--- src/rtl/matmul_operand_loader.sv ---
// matmul_operand_loader: fetches A/B rows (and optionally C bias elements)
// over one scratchpad read port and presents them with a valid/ack handshake.
// Ports: clk_i/rst (sync, active-low); start_i/mode_i/ack_i control;
//   rd_en_o/rd_addr_o/rd_data_i scratchpad port (1-cycle read latency);
//   a_matrix_o/b_matrix_o/c_bias_o operand vectors; valid_o/busy_o status.
module matmul_operand_loader #(
  parameter int DATA_WIDTH = 8,
  parameter int BUS_WIDTH  = 16,
  parameter int ADDR_WIDTH = 32
) (
  input  logic                  clk_i,
  input  logic                  rst,
  input  logic                  start_i,
  input  logic                  mode_i,
  input  logic                  ack_i,
  output logic                  rd_en_o,
  output logic [ADDR_WIDTH-1:0] rd_addr_o,
  input  logic [BUS_WIDTH-1:0]  rd_data_i,
  output logic [BUS_WIDTH*BUS_WIDTH/DATA_WIDTH-1:0] a_matrix_o,
  output logic [BUS_WIDTH*BUS_WIDTH/DATA_WIDTH-1:0] b_matrix_o,
  output logic [(BUS_WIDTH/DATA_WIDTH)**2*BUS_WIDTH-1:0] c_bias_o,
  output logic                  valid_o,
  output logic                  busy_o
);

  localparam int MAX_DIM = BUS_WIDTH / DATA_WIDTH;
  localparam int IDXW    = $clog2(MAX_DIM);
  localparam int CW      = 2 * IDXW;
  localparam int ABW     = MAX_DIM * MAX_DIM * DATA_WIDTH;
  localparam int CVW     = MAX_DIM * MAX_DIM * BUS_WIDTH;

  localparam logic [CW-1:0] LAST_R = CW'(MAX_DIM - 1);
  localparam logic [CW-1:0] LAST_E = CW'(MAX_DIM * MAX_DIM - 1);

  localparam logic [4:0] CODE_A = 5'b00100;
  localparam logic [4:0] CODE_B = 5'b01000;
  localparam logic [4:0] CODE_C = 5'b10000;

  typedef enum logic [2:0] {
    S_IDLE,
    S_FETCH_A,
    S_FETCH_B,
    S_FETCH_C,
    S_DRAIN,
    S_DONE
  } state_e;

  typedef enum logic [1:0] {
    TGT_A,
    TGT_B,
    TGT_C
  } tgt_e;

  state_e                state_q, state_d;
  logic [CW-1:0]         cnt_q, cnt_d;
  logic                  mode_q, mode_d;
  logic                  rd_en_q, rd_en_d;
  logic [ADDR_WIDTH-1:0] addr_q, addr_d;
  logic                  tag_vld_q, tag_vld_d;
  tgt_e                  tag_tgt_q, tag_tgt_d;
  logic [CW-1:0]         tag_idx_q, tag_idx_d;
  logic [ABW-1:0]        a_q, a_d;
  logic [ABW-1:0]        b_q, b_d;
  logic [CVW-1:0]        c_q, c_d;
  logic                  valid_q, valid_d;
  logic                  busy_q, busy_d;

  function automatic logic [ADDR_WIDTH-1:0] addr_of(
    input logic [4:0]    code,
    input logic [CW-1:0] idx
  );
    logic [ADDR_WIDTH-1:0] a;
    a        = '0;
    a[4:0]   = code;
    a[5 +: CW] = idx;
    return a;
  endfunction

  always_comb begin
    state_d = state_q;
    cnt_d   = cnt_q;
    mode_d  = mode_q;
    rd_en_d = 1'b0;
    addr_d  = '0;
    a_d     = a_q;
    b_d     = b_q;
    c_d     = c_q;

    // The tag marks which slice the word returning next cycle belongs to.
    tag_vld_d = rd_en_q;
    tag_idx_d = cnt_q;
    unique case (state_q)
      S_FETCH_B: tag_tgt_d = TGT_B;
      S_FETCH_C: tag_tgt_d = TGT_C;
      default:   tag_tgt_d = TGT_A;
    endcase

    if (tag_vld_q) begin
      unique case (tag_tgt_q)
        TGT_B:
          b_d[tag_idx_q[IDXW-1:0]*BUS_WIDTH +: BUS_WIDTH] = rd_data_i;
        TGT_C:
          c_d[tag_idx_q*BUS_WIDTH +: BUS_WIDTH] = rd_data_i;
        default:
          a_d[tag_idx_q[IDXW-1:0]*BUS_WIDTH +: BUS_WIDTH] = rd_data_i;
      endcase
    end

    unique case (state_q)
      S_IDLE: begin
        if (start_i) begin
          mode_d  = mode_i;
          a_d     = '0;
          b_d     = '0;
          c_d     = '0;
          cnt_d   = '0;
          state_d = S_FETCH_A;
          rd_en_d = 1'b1;
          addr_d  = addr_of(CODE_A, '0);
        end
      end
      S_FETCH_A: begin
        rd_en_d = 1'b1;
        if (cnt_q == LAST_R) begin
          cnt_d   = '0;
          state_d = S_FETCH_B;
          addr_d  = addr_of(CODE_B, '0);
        end else begin
          cnt_d  = cnt_q + CW'(1);
          addr_d = addr_of(CODE_A, cnt_q + CW'(1));
        end
      end
      S_FETCH_B: begin
        rd_en_d = 1'b1;
        if (cnt_q == LAST_R) begin
          cnt_d = '0;
          if (mode_q) begin
            state_d = S_FETCH_C;
            addr_d  = addr_of(CODE_C, '0);
          end else begin
            state_d = S_DRAIN;
            rd_en_d = 1'b0;
          end
        end else begin
          cnt_d  = cnt_q + CW'(1);
          addr_d = addr_of(CODE_B, cnt_q + CW'(1));
        end
      end
      S_FETCH_C: begin
        rd_en_d = 1'b1;
        if (cnt_q == LAST_E) begin
          cnt_d   = '0;
          state_d = S_DRAIN;
          rd_en_d = 1'b0;
        end else begin
          cnt_d  = cnt_q + CW'(1);
          addr_d = addr_of(CODE_C, cnt_q + CW'(1));
        end
      end
      S_DRAIN: state_d = S_DONE;
      S_DONE: begin
        if (ack_i) state_d = S_IDLE;
      end
      default: state_d = S_IDLE;
    endcase

    valid_d = (state_d == S_DONE);
    busy_d  = (state_d != S_IDLE);
  end

  always_ff @(posedge clk_i) begin
    if (!rst) begin
      state_q   <= S_IDLE;
      cnt_q     <= '0;
      mode_q    <= 1'b0;
      rd_en_q   <= 1'b0;
      addr_q    <= '0;
      tag_vld_q <= 1'b0;
      tag_tgt_q <= TGT_A;
      tag_idx_q <= '0;
      a_q       <= '0;
      b_q       <= '0;
      c_q       <= '0;
      valid_q   <= 1'b0;
      busy_q    <= 1'b0;
    end else begin
      state_q   <= state_d;
      cnt_q     <= cnt_d;
      mode_q    <= mode_d;
      rd_en_q   <= rd_en_d;
      addr_q    <= addr_d;
      tag_vld_q <= tag_vld_d;
      tag_tgt_q <= tag_tgt_d;
      tag_idx_q <= tag_idx_d;
      a_q       <= a_d;
      b_q       <= b_d;
      c_q       <= c_d;
      valid_q   <= valid_d;
      busy_q    <= busy_d;
    end
  end

  assign rd_en_o    = rd_en_q;
  assign rd_addr_o  = addr_q;
  assign a_matrix_o = a_q;
  assign b_matrix_o = b_q;
  assign c_bias_o   = c_q;
  assign valid_o    = valid_q;
  assign busy_o     = busy_q;

endmodule
--- config.mk ---
export PLATFORM = asap7
export DESIGN_NAME = matmul_operand_loader
export DESIGN_NICKNAME = d
export VERILOG_FILES = /design/src/rtl/matmul_operand_loader.sv
export SDC_FILE = /design/constraint.sdc
export NUM_CORES = 1
export LEC_CHECK = 0
export BUFFER_PORTS_ARGS = -buffer_cell BUFx2_ASAP7_75t_R
export CORE_MARGIN = 1.5
export CORE_UTILIZATION = 25
export CORNER = WC
export DETAILED_ROUTE_END_ITERATION = 8
export GPL_TIMING_DRIVEN = 0
export PLACE_DENSITY_LB_ADDON = 0.1
export SYNTH_ARGS = -nofsm -noshare
export SYNTH_HDL_FRONTEND = slang
export SYNTH_SLANG_ARGS = --single-unit
--- constraint.sdc ---
# times in ps, capacitances in fF
create_clock -name clk_i -period 380 [get_ports clk_i]
set_clock_uncertainty 15 [all_clocks]
set_input_delay 57 -clock clk_i [delete_from_list [all_inputs] [get_ports clk_i]]
set_output_delay 57 -clock clk_i [all_outputs]
set_load 2 [all_outputs]
==> metrics.md, run 1 <==
| Metric | Value |
|---|---|
| Status | finished with violations |
| Failing checks | setup timing |
| Yosys Warn Count | 1 |
| Flops & latches, synth | 147 |
| Final Net Count | a little under 1000 |
| Syn Area/Cell | approximately 0.12 um2 |
| RR Endpoint | c_bias_o[2] |
| Number of max-cap violations | 0 |
| Fin crit share | 104% |
| IO Pins | 184 |
| Vias in the first global route | roughly 6500 |
| Final Max Tran Viols | 0 |
| Routed WL | between 2000 and 3000 um |
| CTS root buf | BUFx4 |
| Clock buffer count from CTS | 17 |
| Hold path start | rd_data_i[0] |
| Starting Density | between 20% and 30% |
| Pre-CTS setup slack | -41.9 ps |
| Post-route minimum period | approximately 400 ps |
| Top FF cell, synth | DFFHQNx1 |
| Slew @ Worst Pin | roughly 94 ps |
| Via/cell ratio | around 6.0 |
| PortBufs | roughly 160 |
| Crit-path cells | BUFx3 -> INVx3 -> OR5x1 -> BUFx6f -> BUFx12f -> NAND2x1 -> OA211x2 -> BUFx3 |
| Startpoint Class | flip-flop |
| Chip width | about 23 um |
| Routed wl M3 | ~1300 um |
| Post-synth top area share | 43.4% |
| Yosys top cell by area | DFFHQNx1 |
| Detailed Route Iter0 Violations | between 100 and 150 |
| Core ar. | roughly 400 um2 |
| Yosys cell types | 27 |
| CTS Buffer Depth | 2 |
| # diodes | 0 |
| Power Density | ~6400 nW/um2 |
| RSZ-0062 raised after global routing | true |
| Cell mode on critical path | BUFx3 |
| Area of the die | roughly 520 um2 |
| Post-DP HPWL | about 2000 um |
| Clock Sink Count | 147 |
| Setup ws final | -15.1 ps |
| Area after DPL | 116 um2 |
| Worst path bufs/invs | 5 |
| First-pass GRT wire length | 4110 um |
| Data arrival, critical path | between 400 and 500 ps |
| Worst r2r src | tag_idx_q[0] |
| Worst VDD drop | slightly below 2 mV |
| Post-route DRC | 0 |
| Leakage power | 2.09 uW |
| Sequential area share after synthesis | 43.4% |
| Cell family with most CP delay | buffers and inverters |
| Achievable Freq | ~2500 MHz |
| Global placement routability congestion | 0.521 |
| Crit path max-delay cell type | DFFHQNx1 |
| Area of the mapped netlist | ~99 um2 |
| Worst reg2reg path depth | 8 |
| Worst Hold Class | input pin to flip-flop |
| CP peak stage delay | about 86 ps |
| Length of routed wiring on M2 | 1320 um |
| M4 wire len | roughly 150 um |
| FP Rows | between 70 and 80 |
| Register-to-register setup slack | -15 ps |
| Largest net degree at the start of global routing | 17 |
| Final setup violation count | 67 |
| Async SR Flop Fraction | 0% |
| Relative slew slack | 70.6% |
| CTS tree | done |
| Final non-filler cell area | around 120 um2 |
| Hold Crit Endpoint | a_matrix_o[0] |
| Cell count of the worst hold path | 3 |
| Fin Setup TNS | -362 ps |
| Via count | 6747 |
| Most numerous cell in the Yosys netlist | DFFHQNx1 |
| H-tree Lvls | 4 |
| Share of cells above drive strength 1 | 57.0% |
| Syn Inst Count | slightly above 800 |
| Clk slew on worst S/H paths | about 23 ps |
| Crit-path max FO | 7 |
| Kind of critical path | flip-flop to flip-flop |
| GRT Util Overall | around 6.6% |
| Final Hold Fails | 0 |
| Router iterations before antenna repair | 4 |
| Antenna viol nets, final | 0 |
| Dominant cells by area after synthesis | DFFHQNx1, OA211x2, BUFx3, NAND2x1, INVx1 |
| Die Y | between 20 and 25 um |
| Critical Path RT | about 470 ps |
| CP Capture Type | flip-flop |
| Synth-to-Final Area Change | 25.2% |
| Latest clock arrival within the worst-skew pair | between 100 and 150 ps |
| Avg WL per Cell | about 2.6 um |
| Post-Route Utilization | approximately a third |
| Top cells by count, synth | DFFHQNx1, INVx1, BUFx3, OA211x2, NAND2x1 |
| GRT overflow | 0 |
| Setup crit start | tag_idx_q[0] |
[timing repair]
item | in CTS | in global routing
pin swaps | 82 | 87
endpoints found under the setup margin | 128 | 118
hold endpoints to repair | 75 | 3
hold buffers | 23 | 1
gates cloned | 11 | 7
setup buffers | 25 | 9
resized for setup | 107 | 78
[power breakdown]
| part | switching, uW | total, uW | internal, uW |
|---|---|---|---|
| combinational | 42.2 | 82.0 | 38.1 |
| sequential | 4.06 | 375 | 371 |
| clock | 136 | 332 | 196 |
| total | 183 | 790 | 605 |
[layer usage]
metal / track usage [%] / part of all wire (%)
M3: 12.4 / 45
M4: 2.19 / 5.2
M5: 2.14 / 3.7
M7: 0 / 0
M2: 15.5 / 46
M6: 0 / 0
[cells by family (layout without fill, tap and decap cells)]
kind of cell / Yosys count / after routing / synth area share [%]
other cells: 1 / 27 / 0.0443
flops: 147 / 147 / 43.4
buf+inv: 348 / 487 / 24.3
simple gates: 164 / 164 / 14.8
compound gates: 145 / 145 / 17.3
xor+xnor: 1 / 1 / 0.163
[flip-flops by register name (all words and copies together) (netlist names)]
| register | count |
|---|---|
| a_matrix_o | 32 |
| b_matrix_o | 32 |
| busy_o | 1 |
| c_bias_o | 64 |
| cnt_q | 2 |
| mode_q | 1 |
| rd_addr_o | 5 |
| rd_en_o | 1 |
| state_q | 3 |
| tag_idx_q | 2 |
| tag_tgt_q | 2 |
| tag_vld_q | 1 |
| valid_o | 1 |
[worst min-delay path, cell delays in order]
cell	delay, ps
BUFx2	23
BUFx2	37
OA211x2	51
[cells in the final DEF, fill, tap and decap left out, types with 2 or more instances in the layout]
cell type / Yosys / routed
TIELOx1: 1 / 27
OR5x1: 4 / 4
AND4x1: 2 / 2
BUFx4f: 10 / 10
BUFx10: 0 / 18
NOR2x1: 2 / 2
INVx1: 144 / 138
INVx2: 1 / 6
AND2x2: 10 / 10
OAI21x1: 3 / 3
DFFHQNx1: 147 / 147
BUFx2: 53 / 228
BUFx6f: 2 / 33
BUFx12f: 1 / 17
NAND2x1: 131 / 81
AND3x1: 8 / 8
AO211x2: 2 / 2
NAND2x2: 0 / 50
OA21x2: 2 / 2
OR4x2: 0 / 2
AO21x1: 3 / 3
OR3x2: 0 / 2
BUFx3: 137 / 34
OA211x2: 133 / 133
[how the worst max path moves through the flow]
stage | to | cells after the start
finish | c_bias_o[2] | 8
global route | c_bias_o[5] | 8
CTS | a_matrix_o[1] | 7
detailed placement | a_matrix_o[25] | 6
global placement | a_matrix_o[20] | 6
floorplan | c_bias_o[10] | 7
[final cells by class]
| type | count | area [um2] |
|---|---|---|
| Buffer | 78 | 9.67 |
| Clock buffer | 31 | 4.87 |
| Clock inverter | 1 | 0.102 |
| Fill cell | 1937 | 267 |
| Inverter | 145 | 6.46 |
| Multi-Input combinational cell | 310 | 34.8 |
| Sequential cell | 147 | 42.9 |
| Tap cell | 146 | 4.26 |
| Tie cell | 27 | 1.18 |
| Timing Repair Buffer | 232 | 19.3 |
[per-stage QoR]
stage / hold slack [ps] / instances / total power, uW
global route: 1.87 / 1117 / 817
detailed placement: 87.0 / 1134 / 461
floorplan: 70.9 / 832 / 438
CTS: 1.94 / 1152 / 800
finish: 10.1 / 1117 / 790
global placement: 86.1 / 1134 / 462
No activity file was read; power rests on OpenSTA's default activity.
==> run 2, diff against run 1 <==
--- a/config.mk
+++ b/config.mk
@@ -5,6 +5,7 @@
 export SDC_FILE = /design/constraint.sdc
 export NUM_CORES = 1
 export LEC_CHECK = 0
+export ABC_AREA = 1
 export BUFFER_PORTS_ARGS = -buffer_cell BUFx2_ASAP7_75t_R
 export CORE_MARGIN = 1.5
 export CORE_UTILIZATION = 25
==> metrics.md, run 2 <==
| Metric | Value |
|---|---|
| Routed wl M3 | 1280 um (was 1310 um) |
| GRT Util Overall | 6.81% (was 6.59%) |
| Routed WL | 2780 um (was 2890 um) |
| Leakage power | 1.87 uW (was 2.09 uW) |
| Core ar. | 362 um2 (was 391 um2) |
| Commonest non-fill, non-tap cells in the layout | BUFx2, INVx1, DFFHQNx1 (was BUFx2, DFFHQNx1, INVx1) |
| Top FF cell, synth | DFFHQNx1 (unchanged) |
| Cell family with most CP delay | buffers and inverters (unchanged) |
| Final setup violation count | 2 (was 67) |
| Dominant cells by area after synthesis | DFFHQNx1, AOI21x1, OA21x2, INVx1, BUFx2 (was DFFHQNx1, OA211x2, BUFx3, NAND2x1, INVx1) |
| RSZ-0062 raised after global routing | true (unchanged) |
| Final Net Count | 1011 (was 979) |
| Flops & latches, synth | 147 (unchanged) |
| Largest net degree at the start of global routing | 17 (unchanged) |
| Area after DPL | 109 um2 (was 116 um2) |
| Startpoint Class | flip-flop (unchanged) |
| Worst r2r src | state_q[0] (was tag_idx_q[0]) |
| Sequential area share after synthesis | 46.4% (was 43.4%) |
| CTS root buf | BUFx4 (unchanged) |
| Area of the mapped netlist | 92.5 um2 (was 98.7 um2) |
| Most numerous cell in the Yosys netlist | INVx1 (was DFFHQNx1) |
| Data arrival, critical path | 471 ps (was 486 ps) |
| Placed Cells | 1054 (was 1134) |
| Post-DP HPWL | 2030 um (was 2020 um) |
| Status | finished with violations (unchanged) |
| Kind of critical path | flip-flop to flip-flop (unchanged) |
| Relative slew slack | 30.8% (was 70.6%) |
| Cell count of the worst hold path | 4 (was 3) |
| M2 Use GR | 16.1% (was 15.5%) |
| Setup ws final | -1.30 ps (was -15.1 ps) |
| Share of cells above drive strength 1 | 49.0% (was 57.0%) |
| Achievable Freq | 2620 MHz (was 2530 MHz) |
| Slew @ Worst Pin | 221 ps (was 94.1 ps) |
| Fin crit share | 100% (was 104%) |
| Detailed Route Iter0 Violations | 69 (was 108) |
| Antenna viol nets, final | 0 (unchanged) |
| Syn Inst Count | 732 (was 806) |
| Global placement routability congestion | 0.533 (was 0.521) |
| Number of max-cap violations | 0 (unchanged) |
| M3 Usage GRT | 12.8% (was 12.4%) |
| Post-route DRC | 0 (unchanged) |
| Final Max Tran Viols | 0 (unchanged) |
| Syn Area/Cell | 0.126 um2 (was 0.122 um2) |
| Clock buffer count from CTS | 17 (unchanged) |
| # diodes | 0 (unchanged) |
| Synth-to-Final Area Change | 33.1% (was 25.2%) |
| Async SR Flop Fraction | 0% (unchanged) |
| Avg WL per Cell | 2.43 um (was 2.58 um) |
| Crit path max-delay cell type | DFFHQNx1 (unchanged) |
| Post-route minimum period | 381 ps (was 395 ps) |
| Hold Crit Endpoint | c_bias_o[43] (was a_matrix_o[0]) |
| Clk slew on worst S/H paths | 24 ps (was 23 ps) |
| FP Rows | 70 (was 73) |
| Failing checks | setup timing (unchanged) |
| Hold path start | rd_data_i[11] (was rd_data_i[0]) |
| PortBufs | 156 (unchanged) |
| Fill count | 1780 (was 1937) |
| Starting Density | 25.5% (was 25.3%) |
| Most common cell after layout, fill and taps aside | BUFx2 (unchanged) |
| RR Endpoint | a_matrix_o[0] (was c_bias_o[2]) |
| GRT busiest layer | M2 (unchanged) |
| Crit-path max FO | 10 (was 7) |
| CTS Buffer Depth | 2 (unchanged) |
| Critical Path RT | 470 ps (was 471 ps) |
| Vias in the first global route | 6161 (was 6450) |
| Via/cell ratio | 5.87 (was 6.04) |
| Length of routed wiring on M2 | 1270 um (was 1320 um) |
| Yosys top cell by area | DFFHQNx1 (unchanged) |
| Post-synth top area share | 46.4% (was 43.4%) |
| Worst VDD drop | 2.92 mV (was 1.94 mV) |
| Register-to-register setup slack | -1 ps (was -15 ps) |
| First-pass GRT wire length | 4030 um (was 4110 um) |
| Crit-path cells | BUFx6f -> NAND2x2 -> NOR2x2 -> NOR2x2 -> INVx4 -> BUFx12f -> BUFx12f -> AOI21x1 -> OA21x2 (was BUFx3 -> INVx3 -> OR5x1 -> BUFx6f -> BUFx12f -> NAND2x1 -> OA211x2 -> BUFx3) |
| CP Capture Type | flip-flop (unchanged) |
| Yosys Warn Count | 1 (unchanged) |
| IO Pins | 184 (unchanged) |
| Final cell count without fillers | 1143 (was 1117) |
| Worst Hold Class | input pin to flip-flop (unchanged) |
| Yosys cell types | 25 (was 27) |
| Power Density | 7330 nW/um2 (was 6390 nW/um2) |
| H-tree Lvls | 4 (unchanged) |
| Final non-filler cell area | 123 um2 (about the same) |
| WP depth | 9 (was 8) |
| Router iterations before antenna repair | 4 (unchanged) |
| CTS tree | done (unchanged) |
| Final Hold Fails | 0 (unchanged) |
| M4 wire len | 137 um (was 149 um) |
| Worst reg2reg path depth | 9 (was 8) |
| Grt M4 use | 2.16% (was 2.19%) |
| GRT overflow | 0 (unchanged) |
| Chip width | 22.2 um (was 22.9 um) |
| Max reg flops | 64 (unchanged) |
| CP peak stage delay | 81 ps (was 86 ps) |
| Clock Sink Count | 147 (unchanged) |
| Worst path bufs/invs | 4 (was 5) |
| Top cells by count, synth | INVx1, DFFHQNx1, OA21x2, AOI21x1, BUFx2 (was DFFHQNx1, INVx1, BUFx3, OA211x2, NAND2x1) |
| Die Y | 22.2 um (was 22.9 um) |
| Latest clock arrival within the worst-skew pair | 126 ps (was 125 ps) |
| Area of the die | 494 um2 (was 523 um2) |
| Post-Route Utilization | 34.0% (was 31.6%) |
| Via count | 6713 (was 6747) |
-- run 2: worst max path at each step --
stage,start,end,slack (ps)
2_1_floorplan,state_q[1],c_bias_o[16],0.5
3_3_place_gp,tag_tgt_q[0],b_matrix_o[27],-54
3_5_place_dp,tag_tgt_q[0],b_matrix_o[22],-54
4_1_cts,state_q[0],a_matrix_o[0],-3
5_1_grt,state_q[1],a_matrix_o[4],-17
6_report,state_q[0],a_matrix_o[0],-1
-- run 2: worst register-to-register path: stages, from the launching register on --
cell and delay [ps]:
DFFHQNx1 81, BUFx6f 34, NAND2x2 22, NOR2x2 22
NOR2x2 30, INVx4 25, BUFx12f 34, BUFx12f 38
AOI21x1 23, OA21x2 37
-- run 2: stage by stage --
step | setup WS [ps] | TNS, ps | hold slack (ps) | power [uW]
floorplan | 0.458 | 0 | 51.0 | 456
global route | -17.1 | -902 | 1.12 | 927
finish | -1.30 | -1.44 | 9.21 | 902
CTS | -3.35 | -31.5 | 2.28 | 908
detailed placement | -54.4 | -4835 | 67.4 | 479
global placement | -53.8 | -4874 | 67.5 | 479
-- run 2: final cells by class --
class / count / area (um2) / share of cell area (%)
sequential: 147 / 42.9 / 34.8
timing repair buffer: 215 / 16.7 / 13.6
multi-input combinational: 330 / 35.5 / 28.8
inverter: 170 / 7.58 / 6.16
clock buffer: 26 / 5.96 / 4.85
buffer: 82 / 8.70 / 7.07
clock inverter: 6 / 0.496 / 0.403
tap: 140 / 4.08 / 3.32
tie: 27 / 1.18 / 0.960
-- run 2: per-layer routing --
metal	vias up	share of wire, %
M3	287	46
M4	126	4.9
M2	3573	45
M1	2727	-
M5	0	3.7
M6	0	0
M7	-	0
-- run 2: cells by family after synthesis --
| logic type | count (synthesis) | synth area share (%) |
|---|---|---|
| AO/OA/AOI/OAI | 253 | 29.7 |
| buffers and inverters | 254 | 15.9 |
| flip-flops | 147 | 46.4 |
| other | 1 | 0.0473 |
| AND/OR/NAND/NOR | 77 | 8.03 |
-- run 2: timing repair --
action	in CTS	in global routing
setup buffers	13	4
cloned	3	2
hold buffers	37	0
endpoints found under the hold margin	47	0
resized for setup	58	23
pin swaps	6	2
setup endpoints to repair	126	123
-- run 2: report_power, final --
| group | total [uW] | switching, uW | internal (uW) |
|---|---|---|---|
| registers | 374 | 2.93 | 371 |
| logic | 111 | 61.5 | 47.7 |
| clock network | 417 | 150 | 267 |
==> run 3, diff against run 2 <==
--- a/config.mk
+++ b/config.mk
@@ -12,7 +12,8 @@
 export CORNER = WC
 export DETAILED_ROUTE_END_ITERATION = 8
 export GPL_TIMING_DRIVEN = 0
-export PLACE_DENSITY_LB_ADDON = 0.1
+export PLACE_DENSITY = 0.46
+export SETUP_SLACK_MARGIN = 20.0
 export SYNTH_ARGS = -nofsm -noshare
 export SYNTH_HDL_FRONTEND = slang
 export SYNTH_SLANG_ARGS = --single-unit
==> metrics.md, run 3 (same netlist as run 2, synthesis figures left out) <==
| Metric | Value |
|---|---|
| Latest clock arrival within the worst-skew pair | 127 ps (was 126 ps) |
| Most common cell after layout, fill and taps aside | BUFx2 (unchanged) |
| Worst Hold Class | input pin to flip-flop (unchanged) |
| Setup ws final | -2.00 ps (was -1.30 ps) |
| CTS tree | done (unchanged) |
| Global placement routability congestion | 0.538 (was 0.533) |
| Clock buffer count from CTS | 17 (unchanged) |
| Kind of critical path | flip-flop to flip-flop (unchanged) |
| Final setup violation count | 12 (was 2) |
| Antenna viol nets, final | 0 (unchanged) |
| Vias in the first global route | 6233 (was 6161) |
| Data arrival, critical path | 466 ps (was 471 ps) |
| Leakage power | 1.89 uW (was 1.87 uW) |
| CTS root buf | BUFx4 (unchanged) |
| Die Y | 22.2 um (unchanged) |
| FP Rows | 70 (unchanged) |
| Achievable Freq | 2620 MHz (about the same) |
| Routed wl M3 | 1270 um (was 1280 um) |
| Length of routed wiring on M2 | 1230 um (was 1270 um) |
| Fin crit share | 101% (was 100%) |
| RSZ-0062 raised after global routing | true (unchanged) |
| Fin Setup TNS | -10.3 ps (was -1.44 ps) |
| Power Density | 7090 nW/um2 (was 7330 nW/um2) |
| Chip width | 22.2 um (unchanged) |
| Commonest non-fill, non-tap cells in the layout | BUFx2, INVx1, DFFHQNx1 (unchanged) |
| CP Capture Type | flip-flop (unchanged) |
| Clock Sink Count | 147 (unchanged) |
| Router iterations before antenna repair | 4 (unchanged) |
| CTS Buffer Depth | 2 (unchanged) |
| Failing checks | setup timing (unchanged) |
| Via count | 6871 (was 6713) |
| Core ar. | 362 um2 (unchanged) |
| Relative slew slack | 41.9% (was 30.8%) |
| Post-route DRC | 0 (unchanged) |
| GRT overflow | 0 (unchanged) |
| Largest net degree at the start of global routing | 17 (unchanged) |
| Worst VDD drop | 2.49 mV (was 2.92 mV) |
| Number of max-cap violations | 0 (unchanged) |
| Top Metal Used | M5 (unchanged) |
| Post-Route Utilization | 34.1% (was 34.0%) |
| Crit-path max FO | 10 (unchanged) |
| IO Pins | 184 (unchanged) |
| Detailed Route Iter0 Violations | 61 (was 69) |
| Final Max Tran Viols | 0 (unchanged) |
| Post-route minimum period | 382 ps (was 381 ps) |
| Overall Power | 875 uW (was 902 uW) |
| Routed WL | 2780 um (about the same) |
| # diodes | 0 (unchanged) |
| M4 wire len | 186 um (was 137 um) |
| Via/cell ratio | 5.97 (was 5.87) |
| Max reg flops | 64 (unchanged) |
| Final Hold Fails | 0 (unchanged) |
| Startpoint Class | flip-flop (unchanged) |
| Starting Density | 25.5% (unchanged) |
| Synth-to-Final Area Change | 33.6% (was 33.1%) |
| First-pass GRT wire length | 3990 um (was 4030 um) |
| Final Net Count | 1018 (was 1011) |
| GRT Util Overall | 6.71% (was 6.81%) |
| Critical Path RT | 464 ps (was 470 ps) |
| Status | finished with violations (unchanged) |
| H-tree Lvls | 4 (unchanged) |
| Avg WL per Cell | 2.42 um (was 2.43 um) |
| Area of the die | 494 um2 (unchanged) |
| Share of cells above drive strength 1 | 49.6% (was 49.0%) |
| PortBufs | 156 (unchanged) |
| Slew @ Worst Pin | 186 ps (was 221 ps) |
| Clk slew on worst S/H paths | 24 ps (about the same) |
| Post-DP HPWL | 1990 um (was 2030 um) |
run 3: changes by cell type in the layout (fill, tap and decap cells not counted), sizes merged:
cell  before  now
BUF      323  329
INV      176  177
run 3: power breakdown:
part           switching, uW  internal, uW  total (uW)
Sequential              2.92           371         374
Clock                    151           236         387
Combinational           62.6          49.8         114
Total                    216           657         875
run 3: per-stage QoR:
stage / hold WS, ps / cell area (um2) / setup WS, ps / std cells
after detailed placement: 73.5 / 109 / -48.6 / 1054
final: 9.22 / 123 / -2.00 / 1150
after floorplan: 51.0 / 93.6 / 0.458 / 758
after CTS: 1.01 / 120 / -3.63 / 1135
after global placement: 75.8 / 109 / -47.0 / 1054
after global routing: 0.615 / 123 / -17.9 / 1150
run 3: critical path, stage by stage (launching register included):
cell,delay (ps)
DFFHQNx1,83
BUFx6f,35
NAND2x2,22
NOR2x2,22
NOR2x2,27
INVx4,23
BUFx12f,33
BUFx12f,30
AO21x1,36
AOI21x1,20
run 3: per-layer routing:
metal | GRT usage [%] | vias up
M1 | - | 2741
M2 | 15.7 | 3691
M3 | 12.5 | 316
M4 | 2.60 | 123
M5 | 2.10 | 0
M6 | 0 | 0
M7 | 0 | -
run 3: what timing repair did:
item | in CTS | in global routing
endpoints found under the hold margin | 47 | 4
pin swaps | 7 | 3
setup buffers | 12 | 10
gates resized for setup | 49 | 49
cloned | 2 | 4
hold buffers | 35 | 3
endpoints found under the setup margin | 130 | 140
run 3: path summary, 6_finish.rpt:
check | from | endpoint | slack (ps) | cells after the start
max reg2reg | state_q[2] | c_bias_o[49] | -2 | 9
min | rd_data_i[8] | c_bias_o[40] | 9 | 4
min reg2reg | c_bias_o[62] | c_bias_o[62] | 82 | 2
max | state_q[2] | c_bias_o[49] | -2 | 9
run 3: area by class of cell:
class	count	area (um2)
sequential	147	42.9
inverter	170	7.60
tap	140	4.08
tie	27	1.18
timing repair buffer	220	17.2
multi-input combinational	330	35.6
clock buffer	25	5.31
fill	1827	239
clock inverter	7	0.627
buffer	84	9.03
